**src/rtl/trap_ctrl.sv**
```systemverilog
// rtl/trap_ctrl.sv - pipeline stall/flush control and trap entry/exit CSR sequencer
// Optional feature macro: TRAP_EXT_INT_EN (machine external interrupt entry)
module trap_ctrl #(
  parameter int                    ADDR_WIDTH   = 32,
  parameter int                    STALL_WIDTH  = 6,
  parameter logic [ADDR_WIDTH-1:0] CAUSE_ECALL  = 32'd11,
  parameter logic [ADDR_WIDTH-1:0] CAUSE_EXTINT = 32'h8000000B
) (
  input  logic                   clk_i,
  input  logic                   rst_n_i,
  input  logic                   stallreq_id_i,
  input  logic [31:0]            exception_i,
  input  logic [ADDR_WIDTH-1:0]  inst_addr_i,
  input  logic [ADDR_WIDTH-1:0]  mtvec_i,
  input  logic [ADDR_WIDTH-1:0]  mepc_i,
  input  logic [ADDR_WIDTH-1:0]  mstatus_i,
  input  logic                   int_req_i,
  output logic [STALL_WIDTH-1:0] stall_o,
  output logic                   flush_o,
  output logic                   jump_o,
  output logic [ADDR_WIDTH-1:0]  jump_addr_o,
  output logic                   csr_we_o,
  output logic [11:0]            csr_waddr_o,
  output logic [ADDR_WIDTH-1:0]  csr_wdata_o,
  output logic                   busy_o
);

  // pc/if/id held, bubble into exe, older stages keep draining
  localparam logic [STALL_WIDTH-1:0] STALL_FRONT = STALL_WIDTH'(3'b111);

  localparam logic [11:0] CSR_MSTATUS = 12'h300;
  localparam logic [11:0] CSR_MEPC    = 12'h341;
  localparam logic [11:0] CSR_MCAUSE  = 12'h342;

  typedef enum logic [2:0] {
    IDLE,
    E_MEPC,
    E_CAUSE,
    E_STATUS,
    R_STATUS,
    JUMP
  } state_t;

  state_t                state;
  logic [ADDR_WIDTH-1:0] epc;
  logic [ADDR_WIDTH-1:0] cause;
  logic [ADDR_WIDTH-1:0] target;
  logic [ADDR_WIDTH-1:0] status_entry;
  logic [ADDR_WIDTH-1:0] status_exit;

  // Only ecall/mret bits of the id exception vector are meaningful; the low
  // mtvec bits are mode bits and never part of the direct-mode target.
  logic unused_inputs;
`ifdef TRAP_EXT_INT_EN
  assign unused_inputs = &{1'b0, exception_i[31:2], mtvec_i[1:0]};
`else
  assign unused_inputs = &{1'b0, exception_i[31:2], mtvec_i[1:0], int_req_i};
`endif

  // mstatus images: entry saves MIE into MPIE and clears MIE, exit restores MIE and sets MPIE
  always_comb begin
    status_entry    = mstatus_i;
    status_entry[7] = mstatus_i[3];
    status_entry[3] = 1'b0;
    status_exit     = mstatus_i;
    status_exit[3]  = mstatus_i[7];
    status_exit[7]  = 1'b1;
  end

  // Sequencer: accept a trap from IDLE, then step one CSR write per cycle and redirect
  always_ff @(posedge clk_i or negedge rst_n_i) begin
    if (!rst_n_i) begin
      state  <= IDLE;
      epc    <= '0;
      cause  <= '0;
      target <= '0;
    end else begin
      case (state)
        IDLE: begin
          // A held id instruction is not yet committed to; wait for the hazard to clear
          if (!stallreq_id_i) begin
`ifdef TRAP_EXT_INT_EN
            if (int_req_i && mstatus_i[3]) begin
              // id instruction has not executed, so mepc points at it for re-execution
              epc   <= inst_addr_i;
              cause <= CAUSE_EXTINT;
              state <= E_MEPC;
            end else
`endif
            if (exception_i[1]) begin
              epc   <= inst_addr_i;
              cause <= CAUSE_ECALL;
              state <= E_MEPC;
            end else if (exception_i[0]) begin
              state <= R_STATUS;
            end
          end
        end
        E_MEPC:   state <= E_CAUSE;
        E_CAUSE:  state <= E_STATUS;
        E_STATUS: begin
          target <= {mtvec_i[ADDR_WIDTH-1:2], 2'b00};
          state  <= JUMP;
        end
        R_STATUS: begin
          target <= mepc_i;
          state  <= JUMP;
        end
        JUMP:     state <= IDLE;
        default:  state <= IDLE;
      endcase
    end
  end

  // Output decode from state and latched values; only IDLE stall follows id live
  always_comb begin
    stall_o     = '0;
    flush_o     = 1'b0;
    jump_o      = 1'b0;
    csr_we_o    = 1'b0;
    csr_waddr_o = '0;
    csr_wdata_o = '0;
    case (state)
      IDLE: begin
        // Gated by reset so every output reads zero while reset is held
        if (rst_n_i && stallreq_id_i) stall_o = STALL_FRONT;
      end
      E_MEPC: begin
        stall_o     = STALL_FRONT;
        csr_we_o    = 1'b1;
        csr_waddr_o = CSR_MEPC;
        csr_wdata_o = epc;
      end
      E_CAUSE: begin
        stall_o     = STALL_FRONT;
        csr_we_o    = 1'b1;
        csr_waddr_o = CSR_MCAUSE;
        csr_wdata_o = cause;
      end
      E_STATUS: begin
        stall_o     = STALL_FRONT;
        csr_we_o    = 1'b1;
        csr_waddr_o = CSR_MSTATUS;
        csr_wdata_o = status_entry;
      end
      R_STATUS: begin
        stall_o     = STALL_FRONT;
        csr_we_o    = 1'b1;
        csr_waddr_o = CSR_MSTATUS;
        csr_wdata_o = status_exit;
      end
      JUMP: begin
        // Flushing if_id removes the trapping instruction so IDLE does not re-take it
        flush_o = 1'b1;
        jump_o  = 1'b1;
      end
      default: begin
        stall_o = '0;
      end
    endcase
  end

  assign jump_addr_o = target;
  assign busy_o      = (state != IDLE);

endmodule

```
**config.mk**
```make
export PLATFORM = ihp-sg13g2
export DESIGN_NAME = trap_ctrl
export DESIGN_NICKNAME = d
export VERILOG_FILES = /design/src/rtl/trap_ctrl.sv
export SDC_FILE = /design/constraint.sdc
export NUM_CORES = 1
export LEC_CHECK = 0
export BUFFER_PORTS_ARGS = -buffer_cell sg13g2_buf_2
export CORE_UTILIZATION = 35
export CTS_CLUSTER_SIZE = 6
export DETAILED_ROUTE_END_ITERATION = 16
export PLACE_DENSITY = 0.65
export SKIP_CTS_REPAIR_TIMING = 1
export SYNTH_ARGS = -nofsm -noshare
export SYNTH_HDL_FRONTEND = slang
export SYNTH_SLANG_ARGS = --single-unit
```
**constraint.sdc**
```tcl
create_clock -name clk_i -period 1 [get_ports clk_i]
set_input_delay 0.05 -clock clk_i [delete_from_list [all_inputs] [get_ports clk_i]]
set_output_delay 0.05 -clock clk_i [all_outputs]
set_load 0.005 [all_outputs]
```
# After elaboration in Yosys (flattened, before gate mapping)
# Cells that the tools add are included.
# W data, S select, Z words.
[word_totals] reg_bits=68 inputBits=164 out_inout_bits=86
[op_classes] eq_ne=7 n_mux=11 bitwise_logic=1 reduce_logical=8
[ops] operator="$pmux W32 S4" count=1
[ops] operator="$pmux W32 S2" count=1
[ops] operator="$pmux W10 S3" count=1
[ops] operator="$mux W3" count=4
[ops] operator="$pmux W3 S4" count=1
[ops] operator="$eq A3 B2 Y1 const B" count=2
[ops] operator="$eq A3 B3 Y1 const B" count=2
[ops] operator="$pmux W3 S2" count=1
[ops] operator="$reduce_or A4 Y1" count=1
[ops] operator="$eq A3 B1 Y1 const B" count=1
[ops] operator="$logic_not A3 Y1" count=1
[ops] operator="$ne A3 B3 Y1 const B" count=1
[ops] operator="$reduce_and A3 Y1" count=1
[ops] operator="$reduce_bool A3 Y1" count=1
[ops] operator="$mux W1" count=2
[ops] operator="$ne A2 B2 Y1 const B" count=1
[ops] operator="$reduce_and A2 Y1" count=1
[ops] operator="$reduce_bool A2 Y1" count=1
[ops] operator="$reduce_or A2 Y1" count=1
[ops] operator="$logic_and A1 B1 Y1" count=1
[ops] operator="$not A1 Y1" count=1

# Depth between registers and ports, before layout
# Gate-level depths: netlist of run 1.
[depth] ltp_word=4 ltp_mapped=6 depth_no_buf=3

# Least setup slack after synthesis of run 1
# OpenSTA, ideal clock, no wires.
[synth_path] path_kind="register to register" start="register state[1]" end="register epc[13]" setup_time_ns=0.118 arrival_time_ns=0.810 t_required_ns=0.882 setup_slack_ns=0.072 path_stages_with_launch=6 path_cell_list="dfrbpq_1 buf_16 nor3_2 nand2_2 buf_8 mux2_1"
[synth_between] elab_chain_len=2
[synth_rtl] element="from (decl)" line="44" text="state_t state;"
[synth_rtl] element="from (signal assigned)" line="73" text="state <= IDLE;"
[synth_rtl] element="from (signal assigned)" line="93" text="state <= E_MEPC;"
[synth_rtl] element="from (signal assigned)" line="95" text="state <= R_STATUS;"
[synth_rtl] element="$logic_not A3 Y1" line="78" text="case (state)"
[synth_rtl] element="$reduce_and A3 Y1 (no line)"
[synth_rtl] element="to (signal assigned)" line="91" text="epc <= inst_addr_i;"
[synth_rtl] element="to (decl)" line="45" text="logic [ADDR_WIDTH-1:0] epc;"
# Every way passes these cells.
# A chain may end at the register's enable or synchronous reset.

# Worst setup path in the final report of run 1
[layout_path] start="register state[1]" end="output port csr_wdata_o[27]"
[layout_between] elab_chain_len=2 elab_cells_between_ends=5
[layout_rtl] element="$eq A3 B3 Y1 (tied with other cells)" line="123" text="case (state)"
[layout_rtl] element="$pmux W32 S4 (*)" line="123"
[layout_rtl] element="to (decl)" line="24" text="output logic [ADDR_WIDTH-1:0] csr_wdata_o,"
# Mark *: on every way between the ends. The rest lies on a longest branch, timed or not.

==> results.cfg, run 1 <==
[synth]
synth_comb_area_leader = multiplexers
yosysTopAreaCell = dfrbpq_1
ys_seq_area_share_pct = 49.18
syn_inst = 334
synth_compound_area_share_pct = 5.115
yosys.cell_count.top_type = mux2_1
synth_commonest_cells = mux2_1 (95), dfrbpq_1 (68), inv_1 (31), o21ai_1 (31), nand3b_1 (30)
syn_avg_cell_area_um2 = 20.28
synth_area_leaders = dfrbpq_1 (49%), mux2_1 (25%), nand3b_1 (5.6%)
synth_ff_type = dfrbpq_1
synth_xor_xnor_area_share_pct = 0.2143
synth_cell_types = 26
synth-seq-cells = 68
synth_mux_area_share_pct = 25.45
syn-cell-area_um2 = 6773
netlist.area_leader.share_pct = 49.18
synthSimpleGateAreaFrac_pct = 9.992
yosys_warnings = 1

[finish]
nNetsFinal = 839
drive_gt1_share_pct = 42.04
final_core_util_pct = 59.65
syn2layout_area_growth_pct = 66.25
diodes = 0

[sta]
drv_slew = 0
timing.final.ws_setup_ps = -244.1
tightest_slew_ps = 209.4
tns_ps = -6601
fin_crit_ps = 1244
rsz0062_at_grt = true
drv_fanout = 1
max_freq_ghz = 0.8038
finalHoldViolCount = 0
finClkSkew_ps = 13.88
setup_viol = 48
timing.final.crit_share_pct = 124.4
relSlewSlack_pct = 91.65

[critical_path]
path_max_fanout = 7
r2r_start = state[1]$_DFFE_PN0P_
worst_ep_arrival_time_ps = 1190
r2r_setup_slack_ps = -10
path_cells = nor2b_2, a22oi_1, buf_8, buf_1, buf_1, o21ai_1, buf_2
critical_path_class = reg -> out
worst-r2r-cell-count = 6
start_kind = flop
critPathSlowestCell = dfrbpq_2
worstSetupEndpointType = output pin
required_ps = 950
cp_common_cell = buf_1
slowest_delay_ps = 220
r2r-end = jump_addr_o[9]$_DFFE_PN0P_

[min_path]
hold_path_end = jump_addr_o[30]$_DFFE_PN0P_
hold_class = in -> reg
hp-start = mtvec_i[30]
hold_depth = 3

[run_status]
violations = fanout limit, setup timing
outcome = finished, violations left

[job]
max_cap_violations = 0

[floorplanning]
core-area_um2 = 18880
chipHeight_um = 174.1
dieArea_um2 = 30310
num_rows = 36
pin_count = 250
die_width_um = 174.1
start_util_pct = 35.88
nWellTaps = 0

[cts]
worst_setup_hold_path_clk_slew_ps = 30
htree_num_levels = 4
cts_tree = built
clkLatencyLatePin_ps = 300
clk_path_buf_depth = 2
root_buffer = buf_8
clock-sinks = 68
numCtsBuffers = 17

[global_route]
grt_pass1_wl_um = 25110
overflow = 0
grt_pass1_vias = 3506
antenna_found_initial = 0
grt_usage_pct = 7.451
grt_start_max_net_pins = 17

[routing]
drt-metal2-wl_um = 10220
wl_metal4_um = 186
antenna_left = 0
wl_per_cell_um = 27.59
postRouteWirelength_um = 18900
drt_first_pass_iters = 5
first_iter_violations = 146
remaining_drc_errors = 0
viasPerCell = 5.107
route.vias.total = 3498
dr_wl_metal3_um = 8490

[placement]
place.gp.congestion = 0.6126
port_buffers = 206
hpwl_um = 14290

[pwr]
finalPower_mw = 15.51
peakVddDrop_mv = 24.54
p_per_area_nw_per_um2 = 1378
p_leak_nw = 597.9
## state kept, by name, indices dropped and copies added, names as in the netlist
| signal | count |
|---|---|
| epc | 32 |
| jump_addr_o | 32 |
| state | 3 |
| cause | 1 |
## where the power goes
part | internal [mW] | total (mW) | switching [mW]
combinational | 3.87 | 6.06 | 2.19
clock | 2.43 | 3.41 | 0.989
sequential | 5.56 | 6.04 | 0.479
## layer usage
layer | share of wire, % | up-vias | global-route usage, %
Metal1 | - | 1865 | -
Metal2 | 54 | 1592 | 17.27
Metal3 | 45 | 41 | 12.97
Metal4 | 0.98 | 0 | 0
Metal5 | 0 | - | 0
## through the flow
| stage | hold WS [ps] | instances | instance area, um^2 | setup WS (ps) |
|---|---|---|---|---|
| detailed placement | 243.3 | 571 | 8842 | -22.61 |
| finish | 39.83 | 685 | 11260 | -244.1 |
| global placement | 244.0 | 570 | 8834 | -4.429 |
| CTS | -66.02 | 600 | 9656 | -338.3 |
| global route | 4.826 | 685 | 11260 | -315.8 |
| floorplan | 147.0 | 343 | 6838 | 72.11 |
## worst max-delay path by stage
stage | start | endpoint
2_1_floorplan | state[1]$_DFFE_PN0P_ | epc[13]$_DFFE_PN0P_
3_3_place_gp | state[2]$_DFFE_PN0P_ | epc[20]$_DFFE_PN0P_
3_5_place_dp | state[1]$_DFFE_PN0P_ | csr_wdata_o[24]
4_1_cts | state[1]$_DFFE_PN0P_ | csr_wdata_o[24]
5_1_grt | state[1]$_DFFE_PN0P_ | csr_wdata_o[27]
6_report | state[1]$_DFFE_PN0P_ | csr_wdata_o[27]
## layout make-up
type	instances	area, um^2
clock buffer	17	749.3
clock inverter	12	65.32
fill	930	7617
inverter	31	170.6
multi-input combinational	195	2789
sequential	68	3337
tie	10	72.58
timing repair buffer	352	4077
## cell families after synthesis
logic type / count (synthesis)
xor+xnor: 1
mux: 95
compound gates: 37
other cells: 1
buf+inv: 70
flops: 68
simple gates: 62
## placed cells by master, fill, tap and decap left out, drive strengths merged
master       Yosys  layout
tielo            1      10
a21o             2       2
nand2b           2       2
nand3b          30      30
nor2             3       3
and3             2       2
mux2            95      95
buf             39     303
dfrbpq          68      68
nand2            8       8
and2             2       2
dlygate4sd3      0      66
nor2b            7       7
nand3            5       5
a21oi            2       2
a22oi            2       2
xnor2            1       1
o21ai           31      31
or2              2       2
nor3             1       1
inv             31      43
## worst max-delay path, delay by kind of cell (launching register included)
| family | cells | cell delay (ps) |
|---|---|---|
| flip-flops | 1 | 220 |
| buffers and inverters | 4 | 350 |
| AO/OA/AOI/OAI | 2 | 210 |
| AND/OR/NAND/NOR | 1 | 120 |
(Power assumes the default switching activity.)
==> run 2, diff against run 1 <==
--- a/config.mk
+++ b/config.mk
@@ -11,6 +11,7 @@
 export DETAILED_ROUTE_END_ITERATION = 16
 export PLACE_DENSITY = 0.65
 export SKIP_CTS_REPAIR_TIMING = 1
+export SKIP_LAST_GASP = 1
 export SYNTH_ARGS = -nofsm -noshare
 export SYNTH_HDL_FRONTEND = slang
 export SYNTH_SLANG_ARGS = --single-unit
==> results.cfg, run 2 (synthesis gave the netlist of run 1 again) <==
[routing]
route.vias.total = 3489
viasPerCell = 5.093
first_iter_violations = 149
drt-metal2-wl_um = 10220
wl_metal4_um = 183
drt_first_pass_iters = 4
antenna_left = 0
dr_wl_metal3_um = 8493
remaining_drc_errors = 0
wl_per_cell_um = 27.58
postRouteWirelength_um = 18890

[sta]
relSlewSlack_pct = 91.66
hold_slack_ps = 40.50
rsz0062_at_grt = true
timing.final.ws_setup_ps = -245.0
setup_viol = 67
finalHoldViolCount = 0
tightest_slew_ps = 209.1
drv_fanout = 1
drv_slew = 0
fin_crit_ps = 1245
max_freq_ghz = 0.8032
timing.final.crit_share_pct = 124.5
finClkSkew_ps = 13.61

[critical_path]
worst-r2r-cell-count = 7
r2r-end = epc[20]$_DFFE_PN0P_
required_ps = 950
path_max_fanout = 7
start_kind = flop
critical_path_class = reg -> out
r2r_start = state[2]$_DFFE_PN0P_
worst_ep_arrival_time_ps = 1200
startpoint = state[1]$_DFFE_PN0P_
r2r_setup_slack_ps = -10
worstSetupEndpointType = output pin

[finish]
final_common_cell = buf_2
diodes = 0
drive_gt1_share_pct = 41.90
nNetsFinal = 839
multi_input_area_um2 = 2789
syn2layout_area_growth_pct = 65.60
layout_common_cells = buf_2 (223), mux2_1 (95), dlygate4sd3_1 (66)
fillCellCount = 936
regArea_um2 = 3337
final_core_util_pct = 59.42

[global_route]
overflow = 0
grt_pass1_wl_um = 25110
antenna_found_initial = 0
grt_pass1_vias = 3506
grt_usage_pct = 7.451
grt_start_max_net_pins = 17

[min_path]
hold_path_end = jump_addr_o[30]$_DFFE_PN0P_
hp-start = mtvec_i[30]
hold_depth = 3
hold_class = in -> reg

[pwr]
p_per_area_nw_per_um2 = 1380
peakVddDrop_mv = 24.48
p_leak_nw = 598.6
finalPower_mw = 15.47

[cts]
clkLatencyLatePin_ps = 300
htree_num_levels = 4
root_buffer = buf_8
cts_tree = built
worst_setup_hold_path_clk_slew_ps = 30
numCtsBuffers = 17
clock-sinks = 68
clk_path_buf_depth = 2

[floorplanning]
num_rows = 36
die_width_um = 174.1
nWellTaps = 0
core-area_um2 = 18880
pin_count = 250
chipHeight_um = 174.1
start_util_pct = 35.88
dieArea_um2 = 30310

[job]
max_cap_violations = 0

[placement]
port_buffers = 206
dp_slack_ps = -22.61
hpwl_um = 14290
place.gp.congestion = 0.6126

[run_status]
violations = fanout limit, setup timing
outcome = finished, violations left
-- run 2: changes by cell type in the layout (fill, tap and decap cells not counted) --
| cell | change |
|---|---|
| buf_16 | -1 |
| inv_2 | -1 |
| buf_2 | +2 |
| inv_1 | +1 |
| buf_4 | -1 |
-- run 2: how the worst max path moves through the flow --
stage	to	slack [ps]	depth (start not counted)
after floorplan	epc[13]$_DFFE_PN0P_	70	5
after global placement	epc[20]$_DFFE_PN0P_	-4	5
after detailed placement	csr_wdata_o[24]	-20	6
after CTS	csr_wdata_o[24]	-340	6
after global routing	csr_wdata_o[27]	-320	7
final	csr_wdata_o[27]	-250	7
-- run 2: through the flow --
stage               area (um^2)  instances  setup TNS (ps)
finish                    11220        685           -6777
global route              11220        685          -14400
CTS                        9656        600          -12040
detailed placement         8842        571          -164.3
global placement           8834        570          -51.22
floorplan                  6838        343               0
-- run 2: final cells by class --
| type | instances | share of cell area [%] |
|---|---|---|
| repair buffers | 352 | 35.98 |
| flip-flops and latches | 68 | 29.75 |
| multi-input cells | 195 | 24.86 |
| clock buffers | 17 | 6.681 |
| inverters | 31 | 1.504 |
| tie cells | 10 | 0.6470 |
| clock inverters | 12 | 0.5823 |
-- run 2: power by group --
group          switching [mW]  internal, mW
combinational            2.18          3.84
sequential              0.478          5.56
clock                   0.992          2.43
total                    3.65          11.8
-- run 2: layer usage --
layer / share of wire, % / track usage [%] / vias to the layer above
Metal5: 0 / 0 / -
Metal4: 0.97 / 0 / 0
Metal3: 45 / 12.97 / 39
Metal2: 54 / 17.27 / 1585
Metal1: - / - / 1865
-- run 2: worst max-delay path, cell delays in order, from the launching register on --
cell	delay [ps]
dfrbpq_2	220
nor2b_2	120
a22oi_1	120
buf_8	120
buf_1	70
buf_1	60
o21ai_1	90
buf_2	100
==> run 3, diff against run 2 <==
--- a/config.mk
+++ b/config.mk
@@ -6,10 +6,10 @@
 export NUM_CORES = 1
 export LEC_CHECK = 0
 export BUFFER_PORTS_ARGS = -buffer_cell sg13g2_buf_2
-export CORE_UTILIZATION = 35
+export CORE_UTILIZATION = 46
 export CTS_CLUSTER_SIZE = 6
 export DETAILED_ROUTE_END_ITERATION = 16
-export PLACE_DENSITY = 0.65
+export PLACE_DENSITY = 0.83
 export SKIP_CTS_REPAIR_TIMING = 1
 export SKIP_LAST_GASP = 1
 export SYNTH_ARGS = -nofsm -noshare
==> results.cfg, run 3 (synthesis gave the netlist of run 1 again) <==
[cts]
htree_num_levels = 4
root_buffer = buf_4
clock-sinks = 68
numCtsBuffers = 17
clkLatencyLatePin_ps = 330
cts_tree = built
clk_path_buf_depth = 2
worst_setup_hold_path_clk_slew_ps = 30

[critical_path]
start_kind = flop
critical_path_class = reg -> out
worst_ep_arrival_time_ps = 1270
path_max_fanout = 8
required_ps = 950
worstSetupEndpointType = output pin

[floorplanning]
num_rows = 31
core-area_um2 = 14170
die_width_um = 156.3
nWellTaps = 0
chipHeight_um = 156.3
pin_count = 250
start_util_pct = 47.79
dieArea_um2 = 24440

[finish]
nNetsFinal = 851
fin_area_um2 = 11080
drive_gt1_share_pct = 39.74
final_core_util_pct = 78.20
final_common_cell = buf_2
layout_common_cells = buf_2 (218), mux2_1 (95), dlygate4sd3_1 (88)
diodes = 0
fin_cells = 697
syn2layout_area_growth_pct = 63.65

[sta]
drv_slew = 0
timing.final.ws_setup_ps = -315.2
finalHoldViolCount = 0
rsz0062_at_grt = true
relSlewSlack_pct = 90.44
drv_fanout = 1
tightest_slew_ps = 239.8
setup_viol = 66
fin_crit_ps = 1315
hold_slack_ps = 2.274
finClkSkew_ps = 5.492
timing.final.crit_share_pct = 131.5
tns_ps = -9816
max_freq_ghz = 0.7603

[routing]
remaining_drc_errors = 0
antenna_left = 0
dr_wl_metal3_um = 8452
drt_first_pass_iters = 4
wl_metal4_um = 815
postRouteWirelength_um = 21310
wl_per_cell_um = 30.58
route.vias.total = 3814
drt-metal2-wl_um = 12020
first_iter_violations = 232
viasPerCell = 5.472
dr.max_layer_used = Metal5

[global_route]
grt_usage_pct = 9.021
grt_start_max_net_pins = 17
antenna_found_initial = 0
grt_pass1_vias = 3484
overflow = 0
grt_pass1_wl_um = 24340

[pwr]
p_sw_mw = 3.600
swShare_pct = 25.56
clockPowerShare_pct = 14.4
peakVddDrop_mv = 18.80
p_per_area_nw_per_um2 = 1270
cellInternalPower_mw = 10.48
finalPower_mw = 14.08
combPwrFrac_pct = 42.4
p_seq_share_pct = 43.2
p_leak_nw = 327.1

[job]
max_cap_violations = 0

[run_status]
outcome = finished, violations left
violations = fanout limit, setup timing

[placement]
dpl.cell_count = 566
place.gp.congestion = 0.6111
port_buffers = 206
post_dp_cell_area_um2 = 8811
hpwl_um = 14140
dp_slack_ps = -22.21

[min_path]
hold_class = in -> reg
## run 3: power by group through the flow
stage / logic, mW / clock network, mW / registers (mW)
floorplan: 3.13 / 0 / 5.93
global placement: 4.95 / 0 / 6.02
finish: 5.97 / 2.03 / 6.08
global route: 6.41 / 2.20 / 6.18
CTS: 5.09 / 2.05 / 6.04
detailed placement: 5.08 / 0 / 6.04
## run 3: final cells by class
class	count	area, um^2
clock buffers	17	391.9
clock inverters	12	65.32
fillers	492	3090
inverters	31	168.7
multi-input cells	195	2778
flip-flops and latches	68	3337
tie cells	10	72.58
repair buffers	364	4271
## run 3: worst max-delay path: stages, from the launching register on
cell and delay [ps]:
dfrbpq_2 220, nor2b_2 130, a22oi_1 130, buf_4 130, buf_4 100, o21ai_1 120
buf_2 120
## run 3: path summary, 6_finish.rpt
kind,from,to,slack (ps),cells past startpoint
setup / recovery,state[1]$_DFFE_PN0P_,csr_wdata_o[17],-320,6
hold / removal,stallreq_id_i,state[2]$_DFFE_PN0P_,2,4
setup reg to reg,state[2]$_DFFE_PN0P_,epc[3]$_DFFE_PN0P_,-50,6
hold reg to reg,jump_addr_o[1]$_DFFE_PN0P_,jump_addr_o[1]$_DFFE_PN0P_,310,1
max in group asynchronous,rst_n_i,jump_addr_o[28]$_DFFE_PN0P_,250,4
min in group asynchronous,rst_n_i,epc[15]$_DFFE_PN0P_,340,2
## run 3: layer usage
layer,GRT usage (%),up-vias
Metal1,-,1893
Metal2,21.55,1784
Metal3,15.19,133
Metal4,0,4
Metal5,0,-
